--- config.mk ---
export PLATFORM = ihp-sg13g2
export DESIGN_NAME = booth_sequencer
export DESIGN_NICKNAME = d
export VERILOG_FILES = /design/src/rtl/booth_pkg.sv /design/src/rtl/booth_sequencer.sv
export SDC_FILE = /design/constraint.sdc
export NUM_CORES = 1
export LEC_CHECK = 0
export BUFFER_PORTS_ARGS = -buffer_cell sg13g2_buf_2
export CORE_UTILIZATION = 45
export DETAILED_ROUTE_END_ITERATION = 10
export PLACE_DENSITY = 0.82
export RECOVER_POWER = 50
export SLEW_MARGIN = 20
export SYNTH_ARGS = -nofsm -noshare
export SYNTH_HDL_FRONTEND = slang
export SYNTH_SLANG_ARGS = --single-unit
--- constraint.sdc ---
create_clock -name clk -period 3.4 [get_ports clk]
set_input_delay 0.17 -clock clk [delete_from_list [all_inputs] [get_ports clk]]
set_output_delay 0.17 -clock clk [all_outputs]
set_load 0.1 [all_outputs]
--- src/rtl/booth_pkg.sv ---
// Shared definitions for the Booth multiplier datapath and its sequencer:
// enable codes, sequencer state encoding and default sizing.
package booth_pkg;

  localparam int unsigned DEFAULT_WIDTH      = 8;
  localparam int unsigned DEFAULT_RUN_CYCLES = 8;

  localparam logic [2:0] ENABLE_NOP        = 3'b000;
  localparam logic [2:0] ENABLE_INITIALIZE = 3'b001;
  localparam logic [2:0] ENABLE_LOAD_Q     = 3'b010;
  localparam logic [2:0] ENABLE_LOAD_M     = 3'b011;
  localparam logic [2:0] ENABLE_RUN        = 3'b100;
  localparam logic [2:0] ENABLE_STORE_A    = 3'b101;
  localparam logic [2:0] ENABLE_STORE_Q    = 3'b110;

  typedef enum logic [3:0] {
    S_IDLE,
    S_INIT,
    S_LDQ,
    S_LDM,
    S_RUN,
    S_STA,
    S_STQ,
    S_CAPQ,
    S_DONE
  } seq_state_t;

  function automatic logic [2:0] enable_for(input seq_state_t s);
    logic [2:0] code;
    code = ENABLE_NOP;
    case (s)
      S_INIT:  code = ENABLE_INITIALIZE;
      S_LDQ:   code = ENABLE_LOAD_Q;
      S_LDM:   code = ENABLE_LOAD_M;
      S_RUN:   code = ENABLE_RUN;
      S_STA:   code = ENABLE_STORE_A;
      S_STQ:   code = ENABLE_STORE_Q;
      default: code = ENABLE_NOP;
    endcase
    return code;
  endfunction

endpackage

--- src/rtl/booth_sequencer.sv ---
// Control stage for the Booth datapath: takes an operand pair, walks booth through
// INITIALIZE/LOAD/RUN/STORE and returns the {A,Q} product on a valid/ready output.
module booth_sequencer
  import booth_pkg::*;
#(
  parameter int unsigned WIDTH      = DEFAULT_WIDTH,
  parameter int unsigned RUN_CYCLES = DEFAULT_RUN_CYCLES
) (
  input  logic               clk,
  input  logic               rst,
  input  logic               in_valid,
  output logic               in_ready,
  input  logic [WIDTH-1:0]   in_multiplicand,
  input  logic [WIDTH-1:0]   in_multiplier,
  output logic               out_valid,
  input  logic               out_ready,
  output logic [2*WIDTH-1:0] out_product,
  output logic [2:0]         booth_enable,
  output logic [WIDTH-1:0]   booth_inbus,
  input  logic [WIDTH-1:0]   booth_outbus,
  output logic               busy
);

  localparam logic [3:0] RUN_LAST = 4'(RUN_CYCLES - 1);

  seq_state_t       state;
  seq_state_t       next_state;
  logic             accept;
  logic [WIDTH-1:0] op_m;
  logic [WIDTH-1:0] op_q;
  logic [3:0]       run_cnt;

  always_comb begin
    next_state = state;
    accept     = 1'b0;
    case (state)
      S_IDLE: begin
        if (in_valid && in_ready) begin
          accept     = 1'b1;
          next_state = S_INIT;
        end
      end
      S_INIT:  next_state = S_LDQ;
      S_LDQ:   next_state = S_LDM;
      S_LDM:   next_state = S_RUN;
      S_RUN:   if (run_cnt == RUN_LAST) next_state = S_STA;
      S_STA:   next_state = S_STQ;
      S_STQ:   next_state = S_CAPQ;
      S_CAPQ:  next_state = S_DONE;
      S_DONE:  if (out_ready) next_state = S_IDLE;
      default: next_state = S_IDLE;
    endcase
  end

  always_ff @(posedge clk or posedge rst) begin
    if (rst) state <= S_IDLE;
    else     state <= next_state;
  end

  // Outputs are registered from next_state so each one lines up with the state it belongs to.
  always_ff @(posedge clk or posedge rst) begin
    if (rst) begin
      op_m         <= '0;
      op_q         <= '0;
      run_cnt      <= '0;
      out_product  <= '0;
      booth_enable <= ENABLE_NOP;
      booth_inbus  <= '0;
      out_valid    <= 1'b0;
      in_ready     <= 1'b1;
      busy         <= 1'b0;
    end else begin
      if (accept) begin
        op_m <= in_multiplicand;
        op_q <= in_multiplier;
      end
      run_cnt <= (state == S_RUN) ? run_cnt + 4'd1 : '0;
      if (state == S_STQ)  out_product[2*WIDTH-1:WIDTH] <= booth_outbus;
      if (state == S_CAPQ) out_product[WIDTH-1:0]       <= booth_outbus;
      booth_enable <= enable_for(next_state);
      booth_inbus  <= (next_state == S_LDQ) ? op_q :
                      (next_state == S_LDM) ? op_m : '0;
      out_valid    <= (next_state == S_DONE);
      in_ready     <= (next_state == S_IDLE);
      busy         <= (next_state != S_IDLE);
    end
  end

endmodule

# Yosys cells after proc, flatten, opt, wreduce, memory -nomap -nowiden
# Cells that the tools add are included.
totals:
  regBits: 54
  inputBits: 28
  out_inout_bits: 30
  word_cells: 42
op_classes:
  n_addsub: 1
  n_eq_ne: 16
  n_mux: 10
  n_reduce_logical: 4
op_table:
  columns: ["operator", "count"]
  rows:
  - ["4-bit case mux with 9 select lines", 1]
  - ["4-bit by 3-bit == test with 1-bit output (second input constant)", 8]
  - ["3-bit case mux with 6 select lines", 1]
  - ["4-bit by 2-bit == test with 1-bit output (second input constant)", 4]
  - ["4-bit two-way mux", 4]
  - ["8-bit two-way mux", 2]
  - ["4-bit by 1-bit == test with 1-bit output (second input constant)", 2]
  - ["4-bit == test (second input constant)", 2]
  - ["4-bit zero test", 2]
  - ["4-bit by 1-bit adder with 4-bit output (second input constant)", 1]
  - ["4-bit nonzero test", 1]
  - ["1-bit two-way mux", 2]
  - ["1-bit logical AND", 1]

# Logic depth before layout (Yosys ltp)
# Gate-level depths: netlist of the first run.
depth:
  ltp_word: 6
  mapped_depth: 6
  depth_no_buf: 4

# Worst setup path before layout of the first run
# No wires, ideal clock.
synth_timing:
  path_kind: "reg-to-reg"
  startpoint: "reg out_valid (netlist name)"
  endpoint: "reg op_m[7]"
  setup_ns: 0.122
  arrival_ns: 1.122
  required_time_ns: 3.278
  slack_ns: 2.156
  path_stages_with_launch: 7
  path_buffers: 3
  synth_period_minus_slack_ns: 1.244
  cell_sequence: "dfrbpq_1 buf_4 nor2_2 and4_1 buf_8 buf_16 mux2_1"
synth_lines:
  columns: ["element", "line_no", "rtl"]
  rows:
  - ["to (signal assigned)", "booth_sequencer.sv:74", "op_m <= in_multiplicand;"]
  - ["to (decl)", "booth_sequencer.sv:29", "logic [WIDTH-1:0] op_m;"]

# Worst setup path in the final report of the first run
layout_timing:
  startpoint: "reg state[0]"
  endpoint: "reg op_q[7]"
layout_between:
  elab_chain_len: 2
layout_lines:
  columns: ["element", "line_no", "rtl"]
  rows:
  - ["from (decl)", "booth_sequencer.sv:26", "seq_state_t state;"]
  - ["from (signal assigned)", "booth_sequencer.sv:57", "else state <= next_state;"]
  - ["4-bit zero test", "booth_sequencer.sv:36", "case (state)"]
  - ["1-bit two-way mux", "booth_sequencer.sv:36", null]
  - ["to (signal assigned)", "booth_sequencer.sv:75", "op_q <= in_multiplier;"]
  - ["to (decl)", "booth_sequencer.sv:30", "logic [WIDTH-1:0] op_q;"]
# Every way passes these cells.
# A chain may end at the register's enable or synchronous reset.

==> impl_metrics.tcl, run 1 <==
set metrics [dict create \
    status "finished, final reports clean" \
    cts-root-buf "buf_4" \
    port_buffers 57 \
    core_um2 8450 \
    postRouteAntennaNets 0 \
    crit_fanout 8 \
    relSlewSlack 0.825 \
    internal_power_w 0.00158 \
    reg2reg_from "state[0]$_DFF_PP0_" \
    p_sw_w 0.000953 \
    cts_buffer_depth 2 \
    antenna_found_initial 0 \
    wl_per_cell_um 27.5 \
    leakagePower_nw 270 \
    num_antenna_cells 0 \
    gp_congestion 0.482 \
    yosys-top-cells-area "dfrbpq_1 66%, mux2_1 15%, nor2_1 2.7%" \
    synth_area_per_cell_um2 25.7 \
    cts_sinks 53 \
    hold_path_class "in2reg" \
    cts_setup_buffers 0 \
    fill_cells 471 \
    vias_per_cell 5.71 \
    ir_drop_mv 3.13 \
    nets 256 \
    holdWs_ns 0.131 \
    hpwl_um 5040 \
    seq_power_share 0.517 \
    grt_usage 0.0556 \
    drt_iter0_markers 65 \
    holdBufCountCts 0 \
    end_kind "flop" \
    dr.pass1.iters 4 \
    cts_resized 0 \
    synth_cell_types 29 \
    yosysTopAreaCell "dfrbpq_1" \
    syn_nets 182 \
    tap_cells 0 \
    wl_metal2_um 3850 \
    critPathArrivalTime_ns 1.44 \
    syn_inst 154 \
    fin_crit_ns 1.33 \
    clk_pin_slew_ns 0.05 \
    grt_max_degree 9 \
    tns_ns 0 \
    yosysSeqAreaShare 0.656 \
    grt_pass1_wl_um 9730 \
    drv_slew 0 \
    cts_tree "done" \
    start_util 0.469 \
    wl_metal3_um 2410 \
    synth_ff_type "dfrbpq_1" \
    crit_start "state[0]$_DFF_PP0_" \
    hold_violations 0 \
    cp.required_ns 3.51 \
    tightest_slew_ns 0.438 \
    combPwrFrac 0.394 \
    boundaryPins 58 \
    die_h_um 129 \
    worstSkewPairLatency_ns 0.23 \
    synth_top_area_share 0.656 \
    num_vias 1307 \
    post-route-period-util 0.392 \
    ys_ff_latch 53 \
    fin_skew_ns 0.00843 \
    power_density_nw_per_um2 566 \
    dieArea_um2 16600 \
    row_count 24 \
    post-route-drc-count 0 \
    ctsHtreeMaxLevel 3 \
    overflow 0 \
    drv_cap 0 \
    p_sw_frac 0.376 \
    final_layout_size_suffix_gt1_frac 0.192 \
    hold_start "in_multiplier[1]" \
    cts_buffers 9 \
    clkPwrFrac 0.089 \
    rsz0062_at_grt "false" \
    totalWireLength_um 6310 \
    routed-wl-metal4_um 44 \
    finalSetupViolCount 0 \
    grt_pass1_vias 1416 \
    fmax_mhz 750 \
    path_class "reg2reg" \
    drv_fanout 0 \
    die_w_um 129 \
    crit_path_start_kind "flop" \
    top_layer "Metal4" \
    syn-cell-area_um2 3960 \
    ys_warn_count 1 \
    area_delta_synth_final_pct 13.2 \
]
cell usage after synthesis (all sizes together), types with 2 or more instances:
library cell and count:
dfrbpq 53, mux2 33, nor2 17, a22oi 8, buf 8, nand2 5, nand2b 5, a21oi 4
nor2b 4, inv 2, nand3b 2, o21ai 2, xor2 2
per-stage QoR:
| stage | cells | area (µm²) | power [W] | util | setup WS (ns) |
|---|---|---|---|---|---|
| final | 229 | 4480 | 0.00254 | 0.530 | 2.07 |
| after global routing | 229 | 4480 | 0.00264 | 0.530 | 2.00 |
| after CTS | 229 | 4530 | 0.00259 | 0.537 | 2.07 |
| after detailed placement | 217 | 4390 | 0.00237 | 0.519 | 2.09 |
| after global placement | 217 | 4390 | 0.00235 | 0.519 | 2.13 |
| after floorplan | 154 | 3960 | 0.00220 | - | 2.09 |
cell type report:
cell class / count / area [µm²] / area share
Multi-Input combinational cell: 91 / 1160 / 0.259
Clock buffer: 9 / 131 / 0.0291
Inverter: 2 / 10.9 / 0.00243
Timing Repair Buffer: 71 / 568 / 0.127
Clock inverter: 3 / 16.3 / 0.00364
Sequential cell: 53 / 2600 / 0.579
cell families after synthesis:
kind of cell | synth area share
compound gates | 0.0389
xor+xnor | 0.0110
buf+inv | 0.0513
flops | 0.656
mux | 0.151
simple gates | 0.0917
power by group through the flow:
stage	Sequential [W]	Clock (W)	Combinational, W
after floorplan	0.00183	0	0.000372
after global placement	0.00132	0	0.00103
after detailed placement	0.00133	0	0.00104
after CTS	0.00132	0.000232	0.00104
after global routing	0.00133	0.000253	0.00105
final	0.00131	0.000226	0.00100
final timing paths:
| check | to | slack, ns | cells after the start |
|---|---|---|---|
| worst min-delay path | op_q[1]$_DFFE_PP0P_ | 0.13 | 2 |
| max in group asynchronous | booth_inbus[7]$_DFF_PP0_ | 2.40 | 5 |
| worst min register to register | run_cnt[0]$_DFF_PP0_ | 0.31 | 1 |
| worst max-delay path | op_q[7]$_DFFE_PP0P_ | 2.07 | 5 |
| min in group asynchronous | booth_enable[0]$_DFF_PP0_ | 0.26 | 2 |
| worst max register to register | op_q[7]$_DFFE_PP0P_ | 2.07 | 5 |
flip-flops by register name, indices dropped and copies added, names as in the netlist:
register and count:
run_cnt 4, in_ready 1, out_product 16, op_m 8, booth_inbus 8, busy 1
state 3, out_valid 1, booth_enable 3, op_q 8
metal layers:
layer / vias up / global-route usage
Metal1: 724 / -
Metal2: 575 / 0.152
Metal3: 8 / 0.0794
Metal4: 0 / 0
Metal5: - / 0
cells in the final DEF (no fill, tap or decap):
cell type / n
inv_1: 5
nand3b_1: 2
and3_1: 1
buf_2: 29
nand2b_1: 5
dfrbpq_1: 53
mux2_1: 33
nor4_1: 1
and2_1: 1
nor3_1: 1
o21ai_1: 2
xnor2_1: 1
or2_1: 1
nor2b_1: 1
nand2_2: 1
and4_1: 1
nand2_1: 4
a22oi_1: 8
nor2_1: 15
nor2_2: 2
xor2_1: 2
nor2b_2: 3
buf_1: 42
a21oi_1: 4
nand3_1: 1
buf_4: 9
a21o_1: 1
worst max-delay path, stage by stage (launching register included):
cell and delay, ns:
dfrbpq_1 0.23, nor2_2 0.08, and4_1 0.25, buf_1 0.19
buf_1 0.25, mux2_1 0.21
No activity file was read; power rests on OpenSTA's default activity.
==> inputs of run 2 (changes only) <==
- clock period: 3.4 -> 1.3 ns (I/O delays scaled with it)
==> run 2 against run 1 <==
Compared with the run above:
- worst setup slack worse by 1.9 ns
- critical path depth stayed put
- worst hold slack worse by 0.12 ns
- die area stayed put
- routed wire length is 2.6% higher
- combinational power grew to 2.7 times the previous value
- via count is 2.9% higher
- clock skew hardly changed
- core utilization is 1.6 points higher
- largest power group unchanged
- power grew to 2.6 times the previous value
- largest cell class unchanged
- cell count is 3.9% higher
==> impl_metrics.tcl, run 2 (synthesized netlist as in run 1, its figures left out) <==
set metrics [dict create \
    cts_resized 0 \
    fin_crit_ns 1.09 \
    hold_path_class "in2reg" \
    hold_end "op_m[1]$_DFFE_PP0P_" \
    start_util 0.469 \
    cts_buffer_depth 2 \
    grt_pass1_wl_um 9630 \
    reg2reg_from "out_valid$_DFF_PP0_" \
    final_common_cell "dfrbpq_1" \
    worstReg2RegEnd "out_product[1]$_DFFE_PP0P_" \
    row_count 24 \
    end_kind "flop" \
    tightest_slew_ns 0.431 \
    cts_setup_buffers 0 \
    post-route-period-util 0.842 \
    cp.required_ns 1.42 \
    port_buffers 57 \
    num_vias 1345 \
    r2r_slack_ns 0.21 \
    stdcell_count 238 \
    wl_per_cell_um 27.2 \
    drv_cap 0 \
    gp_congestion 0.474 \
    dieArea_um2 16600 \
    path_class "reg2reg" \
    fin_util 0.547 \
    hold_depth 2 \
    drt_iter0_markers 84 \
    overflow 0 \
    hold_violations 0 \
    crit_path_start_kind "flop" \
    register_area_um2 2600 \
    clk_pin_slew_ns 0.05 \
    cts_sinks 53 \
    power_density_nw_per_um2 1450 \
    top_register "out_product" \
    die_h_um 129 \
    totalWireLength_um 6470 \
    ctsHtreeMaxLevel 3 \
    fin_ws_ns 0.206 \
    p_sw_w 0.00252 \
    worstSkewPairLatency_ns 0.24 \
    grt_pass1_vias 1430 \
    antenna_found_initial 0 \
    hpwl_um 5150 \
    core_um2 8450 \
    fill_cells 459 \
    multi_input_area_um2 1160 \
    dp_slack_ns 0.222 \
    dr.pass1.iters 4 \
    holdBufCountCts 0 \
    most-common-layout-cells "53 x dfrbpq_1, 44 x buf_2, 33 x mux2_1" \
    postRouteAntennaNets 0 \
    num_antenna_cells 0 \
    ff2ff_path_depth 5 \
    tns_ns 0 \
    die_w_um 129 \
    p_sw_frac 0.375 \
    cts_buffers 9 \
    leakagePower_nw 264 \
    nets 265 \
    critPathArrivalTime_ns 1.21 \
    cts_tree "done" \
    ir_drop_mv 7.30 \
    final_layout_size_suffix_gt1_frac 0.248 \
    power.total_w 0.00672 \
    finalSetupViolCount 0 \
    status "finished, final reports clean" \
    crit_fanout 8 \
    drv_fanout 0 \
    tap_cells 0 \
    dp.cells 221 \
    combPwrFrac 0.399 \
    rsz0062_at_grt "false" \
    internal_power_w 0.00420 \
    boundaryPins 58 \
    post-route-drc-count 0 \
    clkPwrFrac 0.090 \
    vias_per_cell 5.65 \
    relSlewSlack 0.828 \
    fin_skew_ns 0.00858 \
    seq_power_share 0.511 \
    fmax_mhz 914 \
    grt_max_degree 9 \
    drv_slew 0 \
    grt_usage 0.0557 \
    area_delta_synth_final_pct 16.7 \
    hold_start "in_multiplicand[1]" \
    cts-root-buf "buf_4" \
    largest_reg_flops 16 \
]
run 2: cell count changes in the layout (fill, tap and decap cells not counted), sizes merged:
cell / delta
buf: +4
dlygate4sd3: +5
run 2: metal layers:
layer	global-route usage	vias up	wire, µm	part of all wire
Metal4	0	0	24	0.0037
Metal5	0	-	0	0
Metal1	-	742	-	-
Metal3	0.0730	10	2380	0.37
Metal2	0.160	593	4060	0.63
run 2: final cells by class:
| cell class | count | share of cell area |
|---|---|---|
| multi-input cells | 91 | 0.251 |
| clock buffers | 9 | 0.0283 |
| inverters | 2 | 0.00236 |
| repair buffers | 80 | 0.153 |
| clock inverters | 3 | 0.00353 |
| flip-flops and latches | 53 | 0.562 |
run 2: worst max-delay path by stage:
stage,startpoint,to,slack (ns),cells after the start
floorplan,out_valid$_DFF_PP0_,op_m[7]$_DFFE_PP0P_,0.06,6
global placement,out_valid$_DFF_PP0_,out_product[5]$_DFFE_PP0P_,0.25,5
detailed placement,out_valid$_DFF_PP0_,out_product[7]$_DFFE_PP0P_,0.22,5
CTS,out_valid$_DFF_PP0_,out_product[7]$_DFFE_PP0P_,0.21,5
global route,out_valid$_DFF_PP0_,out_product[7]$_DFFE_PP0P_,0.13,5
finish,out_valid$_DFF_PP0_,out_product[1]$_DFFE_PP0P_,0.21,5
run 2: power groups by stage:
stage / combinational, W / sequential, W / clock, W
floorplan: 0.000972 / 0.00478 / 0
global placement: 0.00270 / 0.00346 / 0
detailed placement: 0.00273 / 0.00348 / 0
CTS: 0.00274 / 0.00345 / 0.000618
global route: 0.00281 / 0.00349 / 0.000665
finish: 0.00268 / 0.00343 / 0.000603
run 2: metrics by stage:
step,area [µm²],hold slack (ns)
floorplan,3960,0.194
global placement,4420,0.254
detailed placement,4420,0.254
CTS,4570,0.00700
global route,4620,-0.00670
finish,4620,0.0160
run 2: critical path, stage by stage, from the launching register on:
cell      delay, ns
dfrbpq_1       0.20
buf_1          0.14
nor2b_2        0.14
and3_1         0.16
buf_2          0.15
mux2_1         0.19
==> inputs of run 3 (changes only) <==
- PLACE_DENSITY: 0.82 -> 0.85
- clock period: 1.3 -> 1 ns (I/O delays scaled with it)
==> run 3 against run 2 <==
Compared with the run above:
- register-to-register slack got worse by 0.15 ns
- highest routed layer unchanged
- critical path type unchanged
- flip-flop and latch count unchanged
- largest power group unchanged
- worst hold slack improved by 0.062 ns
==> impl_metrics.tcl, run 3 (synthesized netlist as in run 1, its figures left out) <==
set metrics [dict create \
    status "finished, final reports clean" \
    core_um2 8450 \
    rsz0062_at_grt "false" \
    num_antenna_cells 0 \
    end_kind "flop" \
    clkPwrFrac 0.086 \
    grt_pass1_wl_um 9780 \
    num_vias 1392 \
    clk_pin_slew_ns 0.05 \
    globalRoutemetal3Util 0.0840 \
    boundaryPins 58 \
    combPwrFrac 0.411 \
    grt_max_degree 9 \
    wl_per_cell_um 25.7 \
    drv_cap 0 \
    crit_path_start_kind "flop" \
    largest_reg_flops 16 \
    fin_skew_ns 0.00468 \
    final_layout_size_suffix_gt1_frac 0.257 \
    die_h_um 129 \
    tightest_slew_ns 0.432 \
    p_sw_frac 0.369 \
    grt_busiest_layer "Metal2" \
    metal4_usage 0.00373 \
    post-route-drc-count 0 \
    cp_top_family "simple AND/OR/NAND/NOR gates" \
    drt_iter0_markers 36 \
    nets 288 \
    cts_sinks 53 \
    postRouteAntennaNets 0 \
    most-common-layout-cells "52 x dfrbpq_1, 45 x buf_2, 33 x mux2_1" \
    cpMaxStageDelayCell "and4_2" \
    cts_buffers 9 \
    hold_violations 0 \
    hpwl_um 4940 \
    gp_congestion 0.487 \
    worstReg2RegEnd "op_m[6]$_DFFE_PP0P_" \
    ctsHtreeMaxLevel 3 \
    row_count 24 \
    top_register "out_product" \
    dieArea_um2 16600 \
    drv_fanout 0 \
    totalWireLength_um 6710 \
    power_density_nw_per_um2 1760 \
    overflow 0 \
    internal_power_w 0.00560 \
    crit_fanout 8 \
    cts_buffer_depth 2 \
    final_common_cell "dfrbpq_1" \
    tap_cells 0 \
    fmax_mhz 1060 \
    area_delta_synth_final_pct 27.1 \
    drv_slew 0 \
    p_sw_w 0.00327 \
    cp.required_ns 1.12 \
    seq_power_share 0.503 \
    metal2_usage 0.146 \
    cts-root-buf "buf_4" \
    path_class "reg2reg" \
    cts_tree "done" \
    relSlewSlack 0.828 \
    antenna_found_initial 0 \
    worstSkewPairLatency_ns 0.23 \
    port_buffers 57 \
    reg2reg_from "state[1]$_DFF_PP0_" \
    leakagePower_nw 254 \
    fin_util 0.596 \
    die_w_um 129 \
    grt_usage 0.0564 \
    post-route-period-util 0.941 \
    crit_chain "nor2_2 > and4_2 > buf_8 > mux2_1" \
    cpPeakStageDelay_ns 0.25 \
    vias_per_cell 5.33 \
    fin_crit_ns 0.941 \
    crit_buf_inv 1 \
    start_util 0.469 \
    ff2ff_path_depth 4 \
    dr.pass1.iters 4 \
    r2r_slack_ns 0.06 \
    grt_pass1_vias 1480 \
    finalSetupViolCount 0 \
    hold_path_class "in2async" \
    critPathArrivalTime_ns 1.06 \
    power.total_w 0.00887 \
    ir_drop_mv 21.9 \
]
## run 3: changes by cell type in the layout (fill, tap and decap cells not counted)
cell	before	now
and4_1	1	0
dfrbpq_1	53	52
inv_2	0	1
buf_2	44	45
dfrbpq_2	0	1
dlygate4sd3_1	5	24
buf_8	0	4
inv_1	5	4
and4_2	0	1
buf_1	31	30
## run 3: worst max-delay path by stage
stage,to,slack [ns],cells past startpoint,startpoint
floorplan,op_m[7]$_DFFE_PP0P_,-0.07,6,out_valid$_DFF_PP0_
global placement,busy$_DFF_PP0_,0.08,6,state[1]$_DFF_PP0_
detailed placement,in_ready$_DFF_PP1_,0.03,6,state[1]$_DFF_PP0_
CTS,in_ready$_DFF_PP1_,0.002,6,state[1]$_DFF_PP0_
global route,in_ready$_DFF_PP1_,0.009,6,state[1]$_DFF_PP0_
finish,op_m[6]$_DFFE_PP0P_,0.06,4,state[1]$_DFF_PP0_
## run 3: what timing repair did
action | CTS | global route
gates resized for setup | 0 | 4
setup buffers | 0 | 0
hold buffers | 9 | 15
hold endpoints to repair | 9 | 19
setup endpoints to repair | 0 | 11
## run 3: per-stage QoR
step	hold slack (ns)	instances	TNS, ns	area, µm²	worst slack [ns]
5_1_grt	0.0675	261	0	5030	0.00906
3_5_place_dp	0.241	225	0	4520	0.0293
3_3_place_gp	0.238	225	0	4520	0.0829
4_1_cts	0.00134	246	0	4810	0.00212
6_report	0.0775	261	0	5030	0.0586
2_1_floorplan	0.179	154	-0.739	3970	-0.0666
## run 3: per-layer routing
metal | vias to the layer above | wire length, µm
Metal1 | 790 | -
Metal2 | 586 | 3820
Metal3 | 16 | 2750
Metal4 | 0 | 139
Metal5 | - | 0
## run 3: area by class of cell
cell class | instances | area (µm²)
flip-flops and latches | 53 | 2600
multi-input cells | 91 | 1160
repair buffers | 103 | 1110
clock buffers | 9 | 131
clock inverters | 3 | 16.3
inverters | 2 | 12.7
fillers | 414 | 3420
## run 3: power groups by stage
stage	sequential (W)	combinational, W	clock, W
after detailed placement	0.00450	0.00363	0
after global routing	0.00453	0.00382	0.000869
final	0.00446	0.00365	0.000763
after CTS	0.00447	0.00366	0.000790
after global placement	0.00449	0.00359	0
after floorplan	0.00622	0.00127	0
